### src/rtl/traffic_phase_scheduler.sv
// Two-direction intersection phase scheduler with on-demand pedestrian
// crossings and emergency-vehicle preemption. Light outputs are a direct
// combinational decode of the registered state, phase timer and grants.
module traffic_phase_scheduler #(
  parameter int unsigned TICK_DIV  = 1,
  parameter int unsigned T_GREEN   = 20,
  parameter int unsigned T_YELLOW  = 2,
  parameter int unsigned T_LEFT    = 10,
  parameter int unsigned T_WALK    = 14,
  parameter int unsigned T_TWINKLE = 6
) (
  input  logic       clk,
  input  logic       reset,
  input  logic       i_h_walk_req,
  input  logic       i_v_walk_req,
  input  logic       i_emg_req,
  input  logic       i_emg_dir,
  output logic [2:0] o_h_car_traffic,
  output logic [2:0] o_v_car_traffic,
  output logic [2:0] o_h_walker_traffic,
  output logic [2:0] o_v_walker_traffic,
  output logic [3:0] o_phase,
  output logic       o_h_walk_pending,
  output logic       o_v_walk_pending,
  output logic       o_emg_active
);

  localparam logic [2:0] LtRed     = 3'b000;
  localparam logic [2:0] LtGreen   = 3'b001;
  localparam logic [2:0] LtYellow  = 3'b010;
  localparam logic [2:0] LtLeft    = 3'b011;
  localparam logic [2:0] LtTwinkle = 3'b100;

  // Timer only has to reach the longest per-state duration.
  localparam int unsigned TMaxA = (T_GREEN > T_LEFT) ? T_GREEN : T_LEFT;
  localparam int unsigned TMax  = (TMaxA > T_YELLOW) ? TMaxA : T_YELLOW;
  localparam int unsigned TW    = $clog2(TMax + 1);
  localparam int unsigned PW    = (TICK_DIV > 1) ? $clog2(TICK_DIV) : 1;

  typedef enum logic [3:0] {
    StHGreen    = 4'd0,
    StHYel1     = 4'd1,
    StHLeft     = 4'd2,
    StHYel2     = 4'd3,
    StVGreen    = 4'd4,
    StVYel1     = 4'd5,
    StVLeft     = 4'd6,
    StVYel2     = 4'd7,
    StEmgYellow = 4'd8,
    StEmgAllred = 4'd9,
    StEmgHold   = 4'd10
  } state_e;

  state_e          state_q, state_d;
  logic [TW-1:0]   t_q, t_d;
  logic [PW-1:0]   presc_q, presc_d;
  logic            h_pend_q, h_pend_d, v_pend_q, v_pend_d;
  logic            h_grant_q, h_grant_d, v_grant_q, v_grant_d;
  logic            arm_q, arm_d;           // emergency accepted during a yellow
  logic            emg_dir_q, emg_dir_d;   // direction to serve in EMG_HOLD
  logic            prev_dir_q, prev_dir_d; // direction shown yellow in EMG_YELLOW
  logic [TW-1:0]   dur;
  logic            tick;
  logic            last;
  state_e          next_seq;

  assign tick     = (presc_q == PW'(TICK_DIV - 1));
  assign last     = tick && (t_q == dur - TW'(1));
  assign next_seq = state_e'({1'b0, state_q[2:0] + 3'd1});

  // Duration in ticks of the current state.
  always_comb begin
    dur = TW'(1);
    case (state_q)
      StHGreen, StVGreen:                      dur = TW'(T_GREEN);
      StHYel1, StHYel2, StVYel1, StVYel2:      dur = TW'(T_YELLOW);
      StHLeft, StVLeft:                        dur = TW'(T_LEFT);
      StEmgYellow:                             dur = TW'(T_YELLOW);
      default:                                 dur = TW'(1);
    endcase
  end

  // Next-state, timer, walk-latch and emergency-latch logic.
  always_comb begin
    state_d    = state_q;
    t_d        = t_q;
    presc_d    = presc_q;
    h_pend_d   = h_pend_q | i_h_walk_req;
    v_pend_d   = v_pend_q | i_v_walk_req;
    h_grant_d  = h_grant_q;
    v_grant_d  = v_grant_q;
    arm_d      = arm_q;
    emg_dir_d  = emg_dir_q;
    prev_dir_d = prev_dir_q;

    if (tick) begin
      presc_d = '0;
      t_d     = last ? '0 : t_q + TW'(1);
    end else begin
      presc_d = presc_q + PW'(1);
    end

    case (state_q)
      StHGreen, StHLeft, StVGreen, StVLeft: begin
        if (i_emg_req) begin
          // Immediate preemption, not tick-aligned.
          state_d    = StEmgYellow;
          emg_dir_d  = i_emg_dir;
          prev_dir_d = state_q[2];
          t_d        = '0;
          presc_d    = '0;
        end else if (last) begin
          state_d = next_seq;
        end
      end
      StHYel1, StHYel2, StVYel1, StVYel2: begin
        if (i_emg_req) arm_d = 1'b1;
        if (last) begin
          if (arm_q || i_emg_req) begin
            state_d   = StEmgAllred;
            emg_dir_d = i_emg_dir;
            arm_d     = 1'b0;
          end else begin
            state_d = next_seq;
          end
        end
      end
      StEmgYellow: begin
        if (last) state_d = StEmgAllred;
      end
      StEmgAllred: begin
        if (last) state_d = StEmgHold;
      end
      StEmgHold: begin
        // t saturates at 1 here and only marks that the minimum tick elapsed.
        if (!i_emg_req && (t_q != '0 || tick)) begin
          state_d = emg_dir_q ? StVYel2 : StHYel2;
          t_d     = '0;
          presc_d = '0;
        end else if (tick) begin
          t_d = TW'(1);
        end
      end
      default: begin
        state_d = StHGreen;
        t_d     = '0;
        presc_d = '0;
      end
    endcase

    // H_GREEN serves the vertical crosswalk, V_GREEN the horizontal one.
    if (state_d == StHGreen && state_q != StHGreen) begin
      v_grant_d = v_pend_q | i_v_walk_req;
      v_pend_d  = 1'b0;
    end else if (state_q == StHGreen && state_d != StHGreen) begin
      v_grant_d = 1'b0;
    end
    if (state_d == StVGreen && state_q != StVGreen) begin
      h_grant_d = h_pend_q | i_h_walk_req;
      h_pend_d  = 1'b0;
    end else if (state_q == StVGreen && state_d != StVGreen) begin
      h_grant_d = 1'b0;
    end
  end

  // State register with synchronous reset.
  always_ff @(posedge clk) begin
    if (reset) begin
      state_q    <= StHGreen;
      t_q        <= '0;
      presc_q    <= '0;
      h_pend_q   <= 1'b0;
      v_pend_q   <= 1'b0;
      h_grant_q  <= 1'b0;
      v_grant_q  <= 1'b0;
      arm_q      <= 1'b0;
      emg_dir_q  <= 1'b0;
      prev_dir_q <= 1'b0;
    end else begin
      state_q    <= state_d;
      t_q        <= t_d;
      presc_q    <= presc_d;
      h_pend_q   <= h_pend_d;
      v_pend_q   <= v_pend_d;
      h_grant_q  <= h_grant_d;
      v_grant_q  <= v_grant_d;
      arm_q      <= arm_d;
      emg_dir_q  <= emg_dir_d;
      prev_dir_q <= prev_dir_d;
    end
  end

  logic [2:0] walk_code;
  assign walk_code = (t_q < TW'(T_WALK))             ? LtGreen   :
                     (t_q < TW'(T_WALK + T_TWINKLE)) ? LtTwinkle : LtRed;

  // Light decode from registered state.
  always_comb begin
    o_h_car_traffic    = LtRed;
    o_v_car_traffic    = LtRed;
    o_h_walker_traffic = LtRed;
    o_v_walker_traffic = LtRed;
    case (state_q)
      StHGreen: begin
        o_h_car_traffic    = LtGreen;
        o_v_walker_traffic = v_grant_q ? walk_code : LtRed;
      end
      StHYel1, StHYel2: o_h_car_traffic = LtYellow;
      StHLeft:          o_h_car_traffic = LtLeft;
      StVGreen: begin
        o_v_car_traffic    = LtGreen;
        o_h_walker_traffic = h_grant_q ? walk_code : LtRed;
      end
      StVYel1, StVYel2: o_v_car_traffic = LtYellow;
      StVLeft:          o_v_car_traffic = LtLeft;
      StEmgYellow: begin
        if (prev_dir_q) o_v_car_traffic = LtYellow;
        else            o_h_car_traffic = LtYellow;
      end
      StEmgHold: begin
        if (emg_dir_q) o_v_car_traffic = LtGreen;
        else           o_h_car_traffic = LtGreen;
      end
      default: ;
    endcase
  end

  assign o_phase          = state_q;
  assign o_h_walk_pending = h_pend_q;
  assign o_v_walk_pending = v_pend_q;
  assign o_emg_active     = (state_q == StEmgYellow) || (state_q == StEmgAllred) ||
                            (state_q == StEmgHold);

endmodule

### config.mk
export PLATFORM = ihp-sg13g2
export DESIGN_NAME = traffic_phase_scheduler
export DESIGN_NICKNAME = d
export VERILOG_FILES = /design/src/rtl/traffic_phase_scheduler.sv
export SDC_FILE = /design/constraint.sdc
export NUM_CORES = 1
export LEC_CHECK = 0
export BUFFER_PORTS_ARGS = -buffer_cell sg13g2_buf_2
export CORE_MARGIN = 35
export CORE_UTILIZATION = 35
export CTS_CLUSTER_SIZE = 6
export DETAILED_ROUTE_END_ITERATION = 8
export SETUP_SLACK_MARGIN = 0.02
export SLEW_MARGIN = 30
export SYNTH_ARGS = -nofsm -noshare
export SYNTH_HDL_FRONTEND = slang
export SYNTH_SLANG_ARGS = --single-unit
### constraint.sdc
create_clock -name clk -period 1.5 [get_ports clk]
set_input_delay 0.3 -clock clk [delete_from_list [all_inputs] [get_ports clk]]
set_output_delay 0.3 -clock clk [all_outputs]
set_load 0.005 [all_outputs]
==> results_dict.tcl, run 1 <==
set metrics [dict create \
    routed_wl_um 5390 \
    track_usage_pct 3.05 \
    synthMostInstantiatedCell "dfrbpq_1" \
    syn_area_um2 2560 \
    reg2reg_slack_ns 0.04 \
    clock_path_buffers 2 \
    io_pins 25 \
    diodes 0 \
    status "completed" \
    r2r-start "dur[2]$_SDFF_PP0_" \
    leakagePower_uw 0.238 \
    numCtsBuffers 5 \
    yosys.area_share.simple_pct 34.0 \
    cp-start-kind "register" \
    n_tap_cell 0 \
    initial_core_util_pct 37.8 \
    nFillCells 430 \
    rows 21 \
    num_vias 1354 \
    hold_ws_ns 0.299 \
    muxShareOfSynthArea_pct 3.61 \
    hold_viol 0 \
    dieArea_um2 24200 \
    drtPass1Iterations 4 \
    grt_max_degree 9 \
    cts_tree "done" \
    max_freq_ghz 0.686 \
    worstHoldPathCells 2 \
    syn_inst 184 \
    via_per_inst 5.39 \
    wirelength_metal2_um 3050 \
    wl_metal3_um 2270 \
    synth_commonest_cells "dfrbpq_1, nor2_1, a21oi_1" \
    synth-compound-area-share_pct 12.8 \
    worstHoldEndpoint "dur[3]$_SDFF_PP0_" \
    grt_pass1_vias 1318 \
    period_share_pct 97.1 \
    grt_antenna_before_repair 0 \
    ant_nets 0 \
    gr-total-overflow 0 \
    pwr_density_cell_nw_per_um2 357 \
    peakVddDrop_uv 1660 \
    hold_start "reset" \
    critPathMaxFanout 5 \
    area_growth_pct 23.4 \
    crit-reg2reg-capture "v_grant_q$_SDFFE_PP0P_" \
    synth-main-ff-cell "dfrbpq_1" \
    cts_hold_buf 0 \
    wire_per_inst_um 21.5 \
    maxSlewViolCount 0 \
    synth_xor_area_share_pct 3.97 \
    ys_seq_area_share_pct 38.2 \
    multiInputGateArea_um2 1450 \
    place_congestion 0.482 \
    die_w_um 156 \
    synth_seq_cells 20 \
    clock_sinks 20 \
    path_clk_slew_ns 0.05 \
    port_buffers 20 \
    drive_gt1_share_pct 20.3 \
    metal4_length_um 63 \
    final_util_pct 46.6 \
    grt_first_pass_wirelength_um 8260 \
    synth_top_area_share_pct 38.2 \
    min_period_ns 1.46 \
    cts_root_buf "buf_4" \
    clock_latency_ns 0.19 \
    drt-initial-drc-count 53 \
    cap_violations 0 \
    finalSetupViolCount 0 \
    skew_ns 0.00539 \
    tightest_slew_ns 0.199 \
    critical_path_class "reg2reg" \
    yosysTopAreaCell "dfrbpq_1" \
    critPathCaptureType "register" \
    synth_cell_types 36 \
    core_area_um2 6780 \
    hold_path_class "in2reg" \
    hpwl_um 4340 \
    cts_max_level 2 \
    die_h_um 156 \
    drv_fanout 0 \
    arrival_ns 1.54 \
    avgSynthCellArea_um2 13.9 \
    reg2regPathDepth 9 \
    synth_comb_area_leader "simple AND/OR/NAND/NOR gates" \
    required_ns 1.58 \
    nets 259 \
    yosys-top-cells-area "dfrbpq_1, a21oi_1, nor2_1, nor3_1, nand2b_1" \
    grt_setup_unrepaired "true" \
    yosys_warnings 1 \
    slew_headroom_pct 92.0 \
    drc 0 \
    final-seq-area_um2 985 \
]
## state kept, by name, summed over array words and instances, names as in the netlist
signal            cells
emg_dir_q             1
prev_dir_q            1
h_grant_q             1
arm_q                 1
o_h_walk_pending      1
o_phase               4
dur                   4
o_v_walk_pending      1
t_q                   5
v_grant_q             1
## layout make-up
cell class / instances / share of cell area, %
inverter: 8 / 1.44
tie: 24 / 5.51
multi-input combinational: 142 / 45.8
sequential: 20 / 31.2
timing repair buffer: 52 / 13.8
clock buffer: 5 / 2.30
## layer usage
metal | track usage [%] | part of all wire [%] | vias up
Metal5 | 0 | 0 | -
Metal2 | 7.40 | 57 | 591
Metal3 | 5.03 | 42 | 16
Metal1 | - | - | 747
Metal4 | 0 | 1.2 | 0
## where the power goes
group,internal [uW],switching [uW]
registers,742,11.4
logic,58.2,69.9
clock network,123,124
total,923,206
## per-stage QoR
step	power (uW)	worst slack [ns]	std cells	setup TNS (ns)	cell area, um2
global route	1170	-0.0299	251	-0.0512	3160
global placement	879	0.0866	241	0	2970
CTS	1130	0.0268	247	0	3060
finish	1130	0.0433	251	0	3160
floorplan	841	0.147	206	0	2720
detailed placement	880	0.0239	241	0	2970
## cells in the final DEF (no fill, tap or decap)
cell type	count
nand2_2	3
and2_1	7
or2_1	4
buf_8	1
xnor2_1	2
nand3_1	9
nor2b_1	6
mux2_2	1
nor2_2	1
a221oi_1	1
nor3_2	5
or4_1	1
a21oi_1	15
and3_1	1
inv_2	1
tielo	4
buf_1	27
nor3_1	11
a21o_1	1
nor2b_2	3
nor4_1	2
a22oi_1	3
buf_2	24
mux2_1	4
inv_1	7
nand2b_1	13
nor2_1	19
tiehi	20
nand2_1	6
o21ai_1	12
a21oi_2	2
dfrbpq_1	17
nand3b_1	3
dfrbpq_2	3
buf_4	5
or2_2	1
nor4_2	1
xor2_1	5
## kinds of logic after synthesis
family | Yosys count
and+or+nand+nor | 96
AOI/OAI and AO/OA | 34
DFF | 20
buffers and inverters | 20
xor gates and xnor gates | 7
muxes | 5
other | 2
## worst max-delay path, stage by stage, from the launching register on
cell	delay, ns
dfrbpq_2	0.20
nor2b_2	0.13
o21ai_1	0.07
mux2_1	0.13
nor3_2	0.18
mux2_2	0.23
nand3_1	0.09
buf_1	0.09
nor2_1	0.03
or4_1	0.19
## what timing repair did
action / CTS / global route
hold endpoints to repair: 0 / 0
pin swaps: 1 / 9
setup buffers: 1 / 5
gates resized for setup: 2 / 14
setup endpoints to repair: 4 / 14
## worst max-delay path by stage
stage / endpoint / start
CTS: v_grant_q$_SDFFE_PP0P_ / dur[2]$_SDFF_PP0_
global route: v_grant_q$_SDFFE_PP0P_ / dur[2]$_SDFF_PP0_
global placement: v_grant_q$_SDFFE_PP0P_ / dur[2]$_SDFF_PP0_
floorplan: v_grant_q$_SDFFE_PP0P_ / i_emg_req
detailed placement: v_grant_q$_SDFFE_PP0P_ / dur[2]$_SDFF_PP0_
finish: v_grant_q$_SDFFE_PP0P_ / dur[2]$_SDFF_PP0_
Note: power is estimated with default switching activity, not from simulation.
==> run 2: changes to the inputs <==
--- a/config.mk
+++ b/config.mk
@@ -10,6 +10,7 @@
 export CORE_UTILIZATION = 35
 export CTS_CLUSTER_SIZE = 6
 export DETAILED_ROUTE_END_ITERATION = 8
+export RECOVER_POWER = 100
 export SETUP_SLACK_MARGIN = 0.02
 export SLEW_MARGIN = 30
 export SYNTH_ARGS = -nofsm -noshare
==> run 2 against run 1 <==
Against the previous run:
- utilization is 0.13 points lower
- combinational power hardly changed
- register-to-register slack hardly changed
- critical path depth stayed put
- maximum frequency hardly changed
- sequential power hardly changed
- sequential share of layout area is 0.090 points higher
- design area is 0.29% lower
- worst setup slack hardly changed
- first-iteration DRC count is 1.9% higher
- sequential cell count stayed put
==> results_dict.tcl, run 2 (same netlist as run 1, synthesis figures left out) <==
set metrics [dict create \
    nets 259 \
    reg2regPathDepth 9 \
    finalSetupViolCount 0 \
    slew_headroom_pct 92.0 \
    routed_wl_um 5390 \
    clock_latency_ns 0.19 \
    track_usage_pct 3.05 \
    ant_nets 0 \
    diodes 0 \
    drive_gt1_share_pct 18.3 \
    skew_ns 0.00526 \
    r2r-start "dur[2]$_SDFF_PP0_" \
    grt_pass1_vias 1318 \
    critical_path_class "reg2reg" \
    drtPass1Iterations 4 \
    critPathMaxFanout 5 \
    path_clk_slew_ns 0.04 \
    nFillCells 430 \
    final_cell_area_um2 3150 \
    via_per_inst 5.39 \
    place_area_um2 2970 \
    reg2reg_slack_ns 0.04 \
    power_frac_seq_pct 66.8 \
    num_vias 1354 \
    port_buffers 20 \
    cts_root_buf "buf_4" \
    hold_viol 0 \
    hold_path_class "in2reg" \
    internal_power_uw 922 \
    power.share.clock_pct 21.9 \
    drv_fanout 0 \
    peakVddDrop_uv 1660 \
    largest_reg_flops 5 \
    max_freq_ghz 0.687 \
    die_h_um 156 \
    initial_core_util_pct 37.8 \
    area_growth_pct 23.0 \
    p_total_uw 1130 \
    crit-reg2reg-capture "v_grant_q$_SDFFE_PP0P_" \
    drc 0 \
    cts_max_level 2 \
    setup.worst_path.end "v_grant_q$_SDFFE_PP0P_" \
    grt_setup_unrepaired "true" \
    cp-start-kind "register" \
    cts_hold_buf 0 \
    place_congestion 0.482 \
    maxSlewViolCount 0 \
    cts_tree "done" \
    grt_antenna_before_repair 0 \
    required_ns 1.58 \
    switchingPower_uw 206 \
    hpwl_um 4340 \
    core_area_um2 6780 \
    final-seq-area_um2 985 \
    grt_first_pass_wirelength_um 8260 \
    power_frac_comb_pct 11.2 \
    status "completed" \
    largest_register "t_q" \
    placed_cells 241 \
    mostFrequentLayoutCell "buf_1" \
    leakagePower_uw 0.238 \
    n_tap_cell 0 \
    switching_share_pct 18.2 \
    worstHoldPathCells 2 \
    final_cell_mix "buf_1, tiehi, nor2_1, buf_2, dfrbpq_1" \
    gr-total-overflow 0 \
    multiInputGateArea_um2 1450 \
    numCtsBuffers 5 \
    min_period_ns 1.46 \
    clock_sinks 20 \
    die_w_um 156 \
    finalSetupTns_ns 0 \
    drt-initial-drc-count 54 \
    instances_no_fill 251 \
    dieArea_um2 24200 \
    grt_max_degree 9 \
    cap_violations 0 \
    wire_per_inst_um 21.5 \
    rows 21 \
    period_share_pct 97.1 \
    tightest_slew_ns 0.199 \
    io_pins 25 \
    pwr_density_cell_nw_per_um2 358 \
    clock_path_buffers 2 \
    crit_start "dur[2]$_SDFF_PP0_" \
    critPathCaptureType "register" \
    arrival_ns 1.54 \
]
[run 2: cell types whose count changed in the layout (fill, tap and decap cells not counted)]
cell   delta
buf_1     +5
buf_2     -5
[run 2: final cells by class]
cell class | instances | share of cell area [%]
Tie cell | 24 | 5.53
Sequential cell | 20 | 31.3
Multi-Input combinational cell | 142 | 45.9
Inverter | 8 | 1.44
Clock buffer | 5 | 2.30
Timing Repair Buffer | 52 | 13.6
[run 2: worst min path at each step]
stage | start | to | slack [ns]
3_5_place_dp | prev_dir_q$_SDFFE_PP0P_ | prev_dir_q$_SDFFE_PP0P_ | 0.33
6_report | reset | dur[3]$_SDFF_PP0_ | 0.30
2_1_floorplan | prev_dir_q$_SDFFE_PP0P_ | prev_dir_q$_SDFFE_PP0P_ | 0.29
3_3_place_gp | t_q[0]$_SDFF_PP0_ | t_q[0]$_SDFF_PP0_ | 0.32
4_1_cts | reset | dur[3]$_SDFF_PP0_ | 0.29
5_1_grt | reset | dur[3]$_SDFF_PP0_ | 0.30
[run 2: through the flow]
| step | util [%] | setup slack, ns | hold slack, ns |
|---|---|---|---|
| 6_report | 46.5 | 0.0438 | 0.300 |
| 3_3_place_gp | 43.8 | 0.0866 | 0.317 |
| 5_1_grt | 46.5 | -0.0299 | 0.295 |
| 2_1_floorplan | - | 0.147 | 0.293 |
| 3_5_place_dp | 43.8 | 0.0239 | 0.327 |
| 4_1_cts | 45.2 | 0.0268 | 0.289 |
[run 2: timing repair]
action / 4_1_cts / 5_1_grt
endpoints found under the setup margin: 4 / 14
pin swaps: 1 / 9
gates cloned: 0 / 0
setup buffers: 1 / 5
gates resized for setup: 2 / 14
[run 2: layer usage]
layer	wire, um	GRT usage, %	up-vias
Metal4	68	0	0
Metal5	0	0	-
Metal2	3050	7.40	589
Metal1	-	-	747
Metal3	2270	5.03	18
[run 2: critical path, stage by stage, from the launching register on]
cell,delay [ns]
dfrbpq_2,0.20
nor2b_2,0.13
o21ai_1,0.07
mux2_1,0.13
nor3_2,0.18
mux2_2,0.23
nand3_1,0.09
buf_1,0.09
nor2_1,0.03
or4_1,0.19
[run 2: power groups by stage]
stage | logic, uW | clock network (uW) | registers (uW)
3_3_place_gp | 119 | 0 | 760
6_report | 127 | 247 | 754
4_1_cts | 121 | 259 | 752
5_1_grt | 141 | 277 | 755
3_5_place_dp | 119 | 0 | 761
2_1_floorplan | 82.4 | 0 | 759
